==> src/rtl/key_evt_pkg.sv <==
// Shared types and default timing for the key event decoder.
// 50 MHz defaults: 1 s long press, 300 ms double-click gap, 200 ms repeat.
package key_evt_pkg;

    typedef enum logic [2:0] {
        IDLE      = 3'd0,
        PRESS1    = 3'd1,
        WAIT2     = 3'd2,
        PRESS2    = 3'd3,
        LONG_HOLD = 3'd4
    } key_state_e;

    localparam int CNT_W_DEF      = 26;
    localparam int LONG_CYC_DEF   = 50_000_000;
    localparam int DBL_CYC_DEF    = 15_000_000;
    localparam int REPEAT_CYC_DEF = 10_000_000;

endpackage

==> src/rtl/key_edge_det.sv <==
// Registers an active-low key level and flags its press/release edges.
// Reset value is released (1), so a key held low out of reset reads as a press.
module key_edge_det (
    input  logic clk,
    input  logic rst_n,
    input  logic key_i,
    output logic key_r_o,
    output logic fall_o,
    output logic rise_o
);

    logic key_q;

    always_ff @(posedge clk or negedge rst_n) begin
        if (!rst_n) begin
            key_q <= 1'b1;
        end else begin
            key_q <= key_i;
        end
    end

    assign key_r_o = key_q;
    assign fall_o  = key_q & ~key_i;
    assign rise_o  = ~key_q & key_i;

endmodule

==> src/rtl/key_event_decoder.sv <==
// Classifies debounced key gestures into short, long, repeat and double
// click events, each reported as a registered single-cycle pulse.
module key_event_decoder
    import key_evt_pkg::*;
#(
    parameter int CNT_W      = CNT_W_DEF,
    parameter int LONG_CYC   = LONG_CYC_DEF,
    parameter int DBL_CYC    = DBL_CYC_DEF,
    parameter int REPEAT_CYC = REPEAT_CYC_DEF
) (
    input  logic clk,
    input  logic rst_n,
    input  logic key_n,
    output logic short_p,
    output logic long_p,
    output logic repeat_p,
    output logic double_p,
    output logic key_held
);

    localparam logic [CNT_W-1:0] LONG_LAST = CNT_W'(LONG_CYC - 1);
    localparam logic [CNT_W-1:0] DBL_LAST  = CNT_W'(DBL_CYC - 1);
    localparam logic [CNT_W-1:0] REP_LAST  = CNT_W'(REPEAT_CYC - 1);

    logic key_r;
    logic fall;
    logic rise;

    key_state_e       state_q, state_d;
    logic [CNT_W-1:0] cnt_q, cnt_d;
    logic [CNT_W-1:0] cnt_inc;
    logic             cnt_clr;

    logic short_q, short_d;
    logic long_q, long_d;
    logic repeat_q, repeat_d;
    logic double_q, double_d;

    key_edge_det u_edge (
        .clk     (clk),
        .rst_n   (rst_n),
        .key_i   (key_n),
        .key_r_o (key_r),
        .fall_o  (fall),
        .rise_o  (rise)
    );

    // Saturate rather than wrap so a stuck key never re-triggers thresholds.
    assign cnt_inc = (&cnt_q) ? cnt_q : cnt_q + CNT_W'(1);

    always_comb begin
        state_d  = state_q;
        short_d  = 1'b0;
        long_d   = 1'b0;
        repeat_d = 1'b0;
        double_d = 1'b0;
        cnt_clr  = 1'b0;
        unique case (state_q)
            IDLE: begin
                if (fall) begin
                    state_d = PRESS1;
                end
            end
            PRESS1: begin
                if (rise) begin
                    state_d = WAIT2;
                end else if (cnt_q == LONG_LAST) begin
                    long_d  = 1'b1;
                    state_d = LONG_HOLD;
                end
            end
            WAIT2: begin
                if (fall) begin
                    state_d = PRESS2;
                end else if (cnt_q == DBL_LAST) begin
                    short_d = 1'b1;
                    state_d = IDLE;
                end
            end
            PRESS2: begin
                if (rise) begin
                    double_d = 1'b1;
                    state_d  = IDLE;
                end
            end
            LONG_HOLD: begin
                if (rise) begin
                    state_d = IDLE;
                end else if (cnt_q == REP_LAST) begin
                    repeat_d = 1'b1;
                    cnt_clr  = 1'b1;
                end
            end
            default: begin
                state_d = IDLE;
            end
        endcase
        cnt_d = (cnt_clr || (state_d != state_q)) ? '0 : cnt_inc;
    end

    always_ff @(posedge clk or negedge rst_n) begin
        if (!rst_n) begin
            state_q  <= IDLE;
            cnt_q    <= '0;
            short_q  <= 1'b0;
            long_q   <= 1'b0;
            repeat_q <= 1'b0;
            double_q <= 1'b0;
        end else begin
            state_q  <= state_d;
            cnt_q    <= cnt_d;
            short_q  <= short_d;
            long_q   <= long_d;
            repeat_q <= repeat_d;
            double_q <= double_d;
        end
    end

    assign short_p  = short_q;
    assign long_p   = long_q;
    assign repeat_p = repeat_q;
    assign double_p = double_q;
    assign key_held = ~key_r;

endmodule

==> config.mk <==
export PLATFORM = asap7
export DESIGN_NAME = key_event_decoder
export DESIGN_NICKNAME = d
export VERILOG_FILES = /design/src/rtl/key_evt_pkg.sv /design/src/rtl/key_edge_det.sv /design/src/rtl/key_event_decoder.sv
export SDC_FILE = /design/constraint.sdc
export NUM_CORES = 1
export LEC_CHECK = 0
export BUFFER_PORTS_ARGS = -buffer_cell BUFx4_ASAP7_75t_R
export CORE_MARGIN = 2.5
export CORE_UTILIZATION = 50
export CORNER = TC
export DETAILED_ROUTE_END_ITERATION = 10
export HOLD_SLACK_MARGIN = 12.0
export PLACE_DENSITY = 0.77
export SYNTH_ARGS = -nofsm -noshare
export SYNTH_HDL_FRONTEND = slang
export SYNTH_SLANG_ARGS = --single-unit
==> constraint.sdc <==
# times in ps, capacitances in fF
create_clock -name clk -period 510 [get_ports clk]
set_input_delay 102 -clock clk [delete_from_list [all_inputs] [get_ports clk]]
set_output_delay 102 -clock clk [all_outputs]
set_load 2 [all_outputs]
==> flow_summary.json, run 1 <==
{
  "run_status": "completed",
  "worst_setup_hold_path_clk_slew_ps": 29,
  "max-slew-margin-rel_pct": 52.5,
  "timing.setup.critical_path_class": "flop to flop",
  "post_cts_hold_buffer_count": 0,
  "critical_path_source_type": "flop",
  "fillerInstances": 320,
  "post_drt_via_cell_ratio": 6.73,
  "syn-cell-area_um2": 29.1,
  "regToRegEndpoint": "cnt_q[11]",
  "worst-path-max-fanout": 26,
  "floorplan.die.width_um": 12.6,
  "ff2ff_path_depth": 6,
  "finalWorstPathRequiredPeriod_ps": 419,
  "fin_nets": 234,
  "cts-root-buf": "BUFx2",
  "mean_area_per_synthesized_cell_um2": 0.149,
  "synth.ff_latch_count": 34,
  "holdCritStartpoint": "key_n",
  "firstDrtPassIters": 4,
  "clkSinkCount": 34,
  "timing.clock.skew_ps": 4.65,
  "detailed_place_hpwl_um": 336,
  "cts_inserted_buffers": 5,
  "ys_async_sr_fraction_pct": 100,
  "number_of_instances_in_the_synthesized_netlist": 195,
  "hold_end": "u_edge.key_r_o",
  "area.growth.synth_to_final_pct": 11.2,
  "critical_path_arrival_ps": 464,
  "grt_setup_unrepaired": "false",
  "holdPathStages": 1,
  "drt_iter0_markers": 56,
  "synth_warnings": 1,
  "clk-insertion-delay-late_ps": 51,
  "totalWireLength_um": 477,
  "finalCritPeriodShare_pct": 82.2,
  "setup_viol_count_final": 0,
  "cap_viol_max_count": 0,
  "fin_util_pct": 58.7,
  "drcViolationCount": 0,
  "tritoncts": "done",
  "count_of_different_cell_masters_after_synthesis": 28,
  "gp_routability_congestion": 0.507,
  "timing.critical_path.required_ps": 554,
  "grt_first_pass_wirelength_um": 782,
  "placementRows": 27,
  "groute.usage.overall_pct": 3.63,
  "ys_seq_area_share_pct": 44.3,
  "final-hold-violation-count": 0,
  "floorplan.initialDensity_pct": 52.8,
  "setup.worst_path.end_class": "flop",
  "grt_pass1_vias": 1656,
  "htreeDepth": 2,
  "timing.hold.worst.class": "input pin to flop",
  "die_height_um": 12.6,
  "rr_startpoint": "cnt_q[0]",
  "static_leakage_power_nw": 23.3,
  "number_of_buffers_inserted_by_port_buffering": 7,
  "cts_post_setup_buffers_inserted": 0,
  "worst-r2r-setup-slack_ps": 91,
  "ctsLongestPathBuffers": 2,
  "finished_cell_area_um2": 32.3,
  "tightest_slew_ps": 152,
  "timing.setup.tns_ps": 0,
  "grt_max_degree": 35,
  "postRouteAntennaNets": 0,
  "vdd.ir_drop.worst_uv": 1260,
  "floorplan.io_pins": 8,
  "via_count": 1911,
  "ctsResizeCount": 0,
  "power_density_nw_per_um2": 4120,
  "core_um2": 55.1,
  "wire_per_inst_um": 1.68,
  "die-area_um2": 159,
  "timing.final.max_slew_violations": 0,
  "max_freq_mhz": 2380,
  "place_area_um2": 31.8,
  "diodes": 0,
  "final_layout_size_suffix_gt1_share_pct": 29.6,
  "synth_top_flop_cell": "DFFASRHQNx1",
  "globalRoute.totalOverflow": 0
}
==> Yosys cell counts (all sizes together), types with 5 or more instances <==
cell / number / area (um^2)
BUF: 11 / 1.02
AO21: 7 / 0.612
NOR2: 9 / 0.787
AND3: 8 / 0.700
OR5: 5 / 0.583
OAI21: 8 / 0.933
XOR2: 8 / 1.28
OR3: 14 / 1.24
AND4: 5 / 0.510
XNOR2: 8 / 1.28
NAND2: 7 / 0.612
AND2: 6 / 0.525
OR4: 8 / 0.816
DFFASRHQN: 34 / 12.9
OA211: 21 / 2.45
OR2: 6 / 0.525
INV: 17 / 0.744
==> registers in the layout, summed over array words and instances (netlist names) <==
signal	cells
cnt_q	26
double_p	1
long_p	1
repeat_p	1
short_p	1
state_q	3
u_edge.key_r_o	1
==> report_power, final <==
part	total, W	leakage (nW)	internal [W]	switching, W
clock network	0.0000402	0.580	0.0000166	0.0000236
logic	0.0000324	17.8	0.0000141	0.0000183
registers	0.0000606	4.92	0.0000535	0.00000715
==> routing by layer <==
layer	track usage, %	up-vias	routed length (um)
M7	0	-	0
M6	0	0	0
M5	1.13	0	13
M4	1.18	15	36
M3	6.97	89	231
M2	8.36	1077	195
M1	-	730	-
==> cell usage in the layout (no fill, tap or decap) <==
cell         netlist  layout
OA22x2             1       1
OAI21x1            8       8
OR3x1             13      13
OA21x2             4       4
NOR2x1             9       9
AO221x1            1       1
BUFx2              8       5
OR4x1              8       8
XNOR2x2            8       8
AND5x1             1       1
OR2x2              6       6
OR3x2              1       1
NAND2x1            7       7
NOR3x1             1       1
AOI211x1           1       1
AND3x1             8       8
AO21x1             7       7
OR5x1              5       5
AND2x2             6       6
INVx1             17      17
AOI22x1            1       1
AND4x1             5       5
BUFx8              0       1
XOR2x2             8       8
AOI21x1            2       2
TIEHIx1            1      34
DFFASRHQNx1       34      34
OA211x2           21      21
BUFx4              0       7
==> worst max path at each step <==
stage / from / to
final: cnt_q[0] / cnt_q[11]
after global routing: cnt_q[0] / cnt_q[4]
after CTS: cnt_q[0] / cnt_q[18]
after detailed placement: cnt_q[0] / cnt_q[2]
after global placement: cnt_q[0] / cnt_q[12]
after floorplan: cnt_q[0] / cnt_q[12]
==> cell type report <==
cell class	instances	area, um^2	area share [%]
tap	54	1.57	4.87
timing repair buffer	7	0.714	2.21
clock buffer	6	0.539	1.67
tie	34	1.49	4.60
multi-input combinational	132	14.4	44.5
inverter	17	0.744	2.30
sequential	34	12.9	39.9
==> worst max-delay path: stages, from the launching register on <==
cell	delay, ps
DFFASRHQNx1	80
OR5x1	71
OR3x1	57
OR3x2	53
AO21x1	26
OA211x2	63
OA211x2	57
==> cell families after synthesis <==
logic type	count (synthesis)	share of synthesized area [%]
AO/OA/AOI/OAI	46	18.0
other	1	0.150
XOR/XNOR	16	8.82
buffers and inverters	28	6.07
AND/OR/NAND/NOR	70	22.6
flip-flops	34	44.3
==> per-stage QoR <==
stage | cells | hold slack [ps] | setup WS [ps] | total power [W]
after floorplan | 228 | 75.3 | 136 | 0.0000926
after global placement | 278 | 86.1 | 105 | 0.0000941
after detailed placement | 278 | 86.8 | 102 | 0.0000945
after CTS | 284 | 58.3 | 95.6 | 0.000134
after global routing | 284 | 55.8 | 81.1 | 0.000138
final | 284 | 59.8 | 90.7 | 0.000133
Note: power is estimated with default switching activity, not from simulation.
==> run 2, diff against run 1 <==
PLACE_DENSITY = 0.79   (was 0.77)
clock period = 350 ps   (was 510 ps; I/O delays follow)
==> run 2 against run 1 <==
Effect of this change:
- clock power increased by 95%
- wire length increased by 18%
- clock skew up 0.19 ps
- cell count rose by 11%
- critical path depth increased by 1
- final area rose by 9.6%
==> flow_summary.json, run 2 (synthesized netlist as in run 1, its figures left out) <==
{
  "run_status": "completed",
  "regToRegEndpoint": "cnt_q[20]",
  "largest_register": "cnt_q",
  "finished_cell_area_um2": 35.4,
  "number_of_buffers_inserted_by_port_buffering": 7,
  "die-area_um2": 159,
  "post_drt_via_cell_ratio": 6.72,
  "cts_post_setup_buffers_inserted": 0,
  "max_reg_flops": 26,
  "floorplan.initialDensity_pct": 52.8,
  "timing.setup.tns_ps": 0,
  "hold_end": "u_edge.key_r_o",
  "timing.final.max_slew_violations": 0,
  "cp_num_buf_inv": 1,
  "setup.worst_path.end_class": "flop",
  "grt_setup_unrepaired": "false",
  "totalWireLength_um": 562,
  "drt_iter0_markers": 68,
  "area.growth.synth_to_final_pct": 21.9,
  "tightest_slew_ps": 80.3,
  "critical_path.top_delay_family": "simple AND/OR/NAND/NOR gates",
  "layout.cells.most_common_list": "DFFASRHQNx1, TIEHIx1, BUFx3",
  "core_um2": 55.1,
  "final_layout_size_suffix_gt1_share_pct": 38.3,
  "fin_nets": 263,
  "floorplan.die.width_um": 12.6,
  "tritoncts": "done",
  "finalWorstPathRequiredPeriod_ps": 346,
  "grt_first_pass_wirelength_um": 861,
  "static_leakage_power_nw": 29.6,
  "ctsResizeCount": 0,
  "critical_path_arrival_ps": 383,
  "critical_path.slowest_cell": "DFFASRHQNx1",
  "power_w": 0.000227,
  "timing.critical_path.required_ps": 387,
  "worst-path-max-fanout": 6,
  "top_regs": "cnt_q x26, state_q x3",
  "worst_path_most_repeated_cell": "OR5x1",
  "die_height_um": 12.6,
  "drcViolationCount": 0,
  "worst_setup_hold_path_clk_slew_ps": 34,
  "power_density_nw_per_um2": 6390,
  "ff2ff_path_depth": 7,
  "clk-insertion-delay-late_ps": 53,
  "detailed_place_hpwl_um": 389,
  "vdd.ir_drop.worst_uv": 1540,
  "critPathMaxStageDelay_ps": 69,
  "diodes": 0,
  "max-slew-margin-rel_pct": 74.9,
  "worst-r2r-setup-slack_ps": 4,
  "finalCritPeriodShare_pct": 98.9,
  "ctsLongestPathBuffers": 2,
  "grt_max_degree": 35,
  "max_freq_mhz": 2890,
  "postRouteAntennaNets": 0,
  "cp_cell_sequence": "OR5x1, OR3x1, BUFx3, OR5x1, OR2x2, XOR2x2, OA211x2",
  "htreeDepth": 2,
  "placementRows": 27,
  "timing.setup.critical_path_class": "flop to flop",
  "place_area_um2": 34.2,
  "firstDrtPassIters": 4,
  "cts_inserted_buffers": 5,
  "cts-root-buf": "BUFx2",
  "globalRoute.totalOverflow": 0,
  "groute.usage.overall_pct": 4.03,
  "holdPathStages": 1,
  "grt_pass1_vias": 1811,
  "gp_routability_congestion": 0.527,
  "cap_viol_max_count": 0,
  "finalHoldWorstSlack_ps": 24.4,
  "clkSinkCount": 34,
  "post_cts_hold_buffer_count": 0,
  "floorplan.io_pins": 8,
  "holdCritStartpoint": "key_n",
  "fin_util_pct": 64.3,
  "timing.clock.skew_ps": 4.85,
  "via_count": 2118,
  "wire_per_inst_um": 1.78,
  "timing.hold.worst.class": "input pin to flop",
  "setup_viol_count_final": 0,
  "rr_startpoint": "cnt_q[1]",
  "final-hold-violation-count": 0,
  "critical_path_source_type": "flop"
}
==> run 2: worst max-delay path by stage <==
stage / from / endpoint / cells past startpoint
2_1_floorplan: cnt_q[0] / cnt_q[12] / 8
3_3_place_gp: cnt_q[2] / cnt_q[22] / 6
3_5_place_dp: cnt_q[2] / cnt_q[22] / 6
4_1_cts: cnt_q[2] / cnt_q[12] / 6
5_1_grt: cnt_q[1] / cnt_q[20] / 7
6_report: cnt_q[1] / cnt_q[20] / 7
==> run 2: per-stage QoR <==
step                      setup WS (ps)  cells
after floorplan                   -19.6    228
after global placement             10.4    303
after detailed placement           8.16    303
after CTS                          1.83    311
after global routing              0.440    315
final                              3.91    315
==> run 2: per-layer routing <==
| metal | up-vias | wire, um | global-route usage, % |
|---|---|---|---|
| M7 | - | 0 | 0 |
| M6 | 0 | 0 | 0 |
| M5 | 0 | 10 | 1.03 |
| M4 | 11 | 45 | 1.10 |
| M3 | 120 | 290 | 8.01 |
| M2 | 1195 | 216 | 9.31 |
| M1 | 792 | - | - |
==> run 2: layout make-up <==
class | count | area, um^2
fill | 304 | 19.7
multi-input combinational | 133 | 14.6
sequential | 34 | 12.9
timing repair buffer | 35 | 3.28
tap | 54 | 1.57
tie | 34 | 1.49
clock buffer | 7 | 0.744
inverter | 17 | 0.744
clock inverter | 1 | 0.0875
==> run 2: worst register-to-register path: stages, from the launching register on <==
cell	delay (ps)
DFFASRHQNx1	69
OR5x1	59
OR3x1	37
BUFx3	26
OR5x1	54
OR2x2	28
XOR2x2	32
OA211x2	25
==> run 2: power by group <==
part / internal (W) / switching, W / leakage, nW
Clock: 0.0000373 / 0.0000409 / 0.989
Combinational: 0.0000295 / 0.0000344 / 23.7
Sequential: 0.0000778 / 0.00000681 / 4.92
Total: 0.000145 / 0.0000821 / 29.6
==> run 3, diff against run 2 <==
CORE_MARGIN = 2   (was 2.5)
SYNTH_HIERARCHICAL = 1   (was not set)
SYNTH_MINIMUM_KEEP_SIZE = 0   (was not set)
==> run 3 against run 2 <==
Effect of this change:
- combinational power is 3.9% higher
- clock skew barely moved
- worst setup slack improved by 6.8 ps
- sequential share of layout area fell by 0.060 points
- die area is 12% lower
- register-to-register slack improved by 7 ps
- hold slack got worse by 3.4 ps
- synthesized cell count up 6.2%
- flip-flop and latch count unchanged
- global-route usage grew 0.92 points
- cell count increased by 0.32%
==> flow_summary.json, run 3 <==
{
  "static_leakage_power_nw": 28.5,
  "totalWireLength_um": 537,
  "post_drt_via_cell_ratio": 6.86,
  "holdCritStartpoint": "key_n",
  "critical_path_arrival_ps": 388,
  "floorplan.io_pins": 8,
  "finalWorstPathRequiredPeriod_ps": 339,
  "setup_viol_count_final": 0,
  "final-hold-violation-count": 0,
  "timing.hold.worst.class": "input pin to flop",
  "ranking_of_synthesized_cells_by_instance_count": "DFFASRHQNx1, OA211x2, INVx1, OR4x1, XOR2x2",
  "fin_nets": 262,
  "holdPathStages": 1,
  "max_reg_flops": 26,
  "max_freq_mhz": 2950,
  "cts_post_setup_buffers_inserted": 0,
  "ff2ff_path_depth": 5,
  "worst_slack_ps": 10.7,
  "top_regs": "cnt_q x26, state_q x3",
  "worst-path-max-fanout": 26,
  "run_status": "completed",
  "finished_cell_area_um2": 35.5,
  "timing.setup.critical_path_class": "flop to flop",
  "power_density_nw_per_um2": 6300,
  "number_of_instances_in_the_synthesized_netlist": 207,
  "cp_cell_sequence": "OR5x1, OR3x1, OR4x1, AND3x2, OA211x2",
  "final_cells": 316,
  "cap_viol_max_count": 0,
  "placementRows": 28,
  "drcViolationCount": 0,
  "post-synth-top-count-cell": "DFFASRHQNx1",
  "ys_seq_area_share_pct": 42.2,
  "m4_length_um": 47,
  "fillerInstances": 345,
  "place_area_um2": 34.8,
  "route.layer.m2.wl_um": 199,
  "critPathMaxStageDelay_ps": 69,
  "cp_num_buf_inv": 0,
  "clkSinkCount": 34,
  "layout.cells.most_common_list": "DFFASRHQNx1, TIEHIx1, OA211x2",
  "number_of_buffers_inserted_by_port_buffering": 7,
  "setup.worst_path.end_class": "flop",
  "diodes": 0,
  "synth_warnings": 33,
  "floorplan.initialDensity_pct": 52.3,
  "timing.final.max_slew_violations": 0,
  "die_height_um": 11.8,
  "cts_inserted_buffers": 5,
  "timing.critical_path.required_ps": 398,
  "yosysTopAreaCellShare_pct": 42.2,
  "ctsLongestPathBuffers": 2,
  "rr_startpoint": "cnt_q[4]",
  "detailed_place_hpwl_um": 388,
  "core_um2": 58.4,
  "globalRoute.totalOverflow": 0,
  "syn-cell-area_um2": 30.6,
  "htreeDepth": 2,
  "final_layout_size_suffix_gt1_share_pct": 36.5,
  "place_inst": 308,
  "worst_setup_hold_path_clk_slew_ps": 34,
  "finalCritPeriodShare_pct": 97.0,
  "die-area_um2": 140,
  "groute.usage.overall_pct": 4.95,
  "largest_register": "cnt_q",
  "power_w": 0.000224,
  "drt_iter0_markers": 65,
  "dp_slack_ps": 9.53,
  "timing.setup.tns_ps": 0,
  "via_count": 2169,
  "cts-root-buf": "BUFx2",
  "mean_area_per_synthesized_cell_um2": 0.148,
  "postRouteAntennaNets": 0,
  "post_cts_hold_buffer_count": 0,
  "synth_largest_area_cell": "DFFASRHQNx1",
  "firstDrtPassIters": 4,
  "hold_end": "u_edge/key_r_o",
  "critical_path.slowest_cell": "DFFASRHQNx1",
  "critical_path.top_delay_family": "simple AND/OR/NAND/NOR gates",
  "grt_pass1_vias": 1931,
  "timing.clock.skew_ps": 4.85,
  "count_of_different_cell_masters_after_synthesis": 30,
  "synth_top_flop_cell": "DFFASRHQNx1",
  "ys_async_sr_fraction_pct": 100,
  "grt_first_pass_wirelength_um": 913,
  "synth.ff_latch_count": 34,
  "area.growth.synth_to_final_pct": 16.2,
  "grt_max_degree": 35,
  "synthTopCellsByArea": "DFFASRHQNx1, OA211x2, XOR2x2",
  "clk-insertion-delay-late_ps": 53,
  "grt_setup_unrepaired": "false",
  "wl_m3_um": 280,
  "tightest_slew_ps": 138,
  "tritoncts": "done",
  "worst-r2r-setup-slack_ps": 11,
  "gp_routability_congestion": 0.571,
  "floorplan.die.width_um": 11.8,
  "regToRegEndpoint": "cnt_q[22]",
  "critical_path_source_type": "flop",
  "max-slew-margin-rel_pct": 56.9,
  "wire_per_inst_um": 1.70,
  "vdd.ir_drop.worst_uv": 1840
}
[run 3: changes by cell type in the layout (fill, tap and decap cells not counted), moves of 3 or more]
cell / before / now
AND3x1: 8 / 5
AO21x1: 7 / 1
AO22x1: 0 / 3
BUFx3: 26 / 17
OR2x2: 6 / 12
OR4x1: 8 / 17
XNOR2x2: 8 / 2
XOR2x2: 8 / 13
[run 3: worst max path at each step]
stage | cells after the start | end | startpoint
finish | 5 | cnt_q[22] | cnt_q[4]
global route | 5 | cnt_q[22] | cnt_q[4]
CTS | 6 | cnt_q[22] | cnt_q[4]
detailed placement | 6 | cnt_q[22] | cnt_q[4]
global placement | 6 | cnt_q[3] | cnt_q[0]
floorplan | 7 | cnt_q[19] | cnt_q[0]
[run 3: logic make-up after synthesis]
family                    after synthesis  share of synthesized area [%]
and+or+nand+nor                        86                           27.5
AOI/OAI and AO/OA                      40                           15.3
DFF                                    34                           42.2
buffers and inverters                  29                           6.30
xor gates and xnor gates               16                           8.44
other                                   2                          0.286
[run 3: layout make-up]
type	instances	area, um^2	area share, %
repair buffers	25	2.35	6.61
clock buffers	6	0.539	1.52
well taps	56	1.63	4.60
tie cells	34	1.49	4.19
clock inverters	2	0.146	0.411
inverters	17	0.744	2.09
flip-flops and latches	34	12.9	36.3
multi-input cells	142	15.7	44.3
[run 3: timing repair]
item | in CTS | in global routing
gates resized for setup | 0 | 1
setup endpoints to repair | 0 | 21
endpoints found under the hold margin | 0 | 0
[run 3: report_power, final]
group	internal (W)	switching [W]
Combinational	0.0000355	0.0000309
Clock	0.0000264	0.0000406
Sequential	0.0000830	0.00000731
Total	0.000145	0.0000788
[run 3: worst register-to-register path, stage by stage, from the launching register on]
cell and delay [ps]:
DFFASRHQNx1 69, OR5x1 64, OR3x1 50, OR4x1 47, AND3x2 44, OA211x2 62
[run 3: metrics by stage]
stage / util, % / hold slack (ps)
3_3_place_gp: 59.5 / 84.2
2_1_floorplan: - / 43.3
6_report: 60.8 / 21.0
5_1_grt: 60.8 / 16.8
3_5_place_dp: 59.5 / 84.5
4_1_cts: 60.7 / 20.5
[run 3: layer usage]
layer | global-route usage (%) | share of wire, %
M2 | 11.5 | 37
M3 | 9.94 | 52
M4 | 1.30 | 8.8
M5 | 1.31 | 1.9
M6 | 0 | 0
M7 | 0 | 0
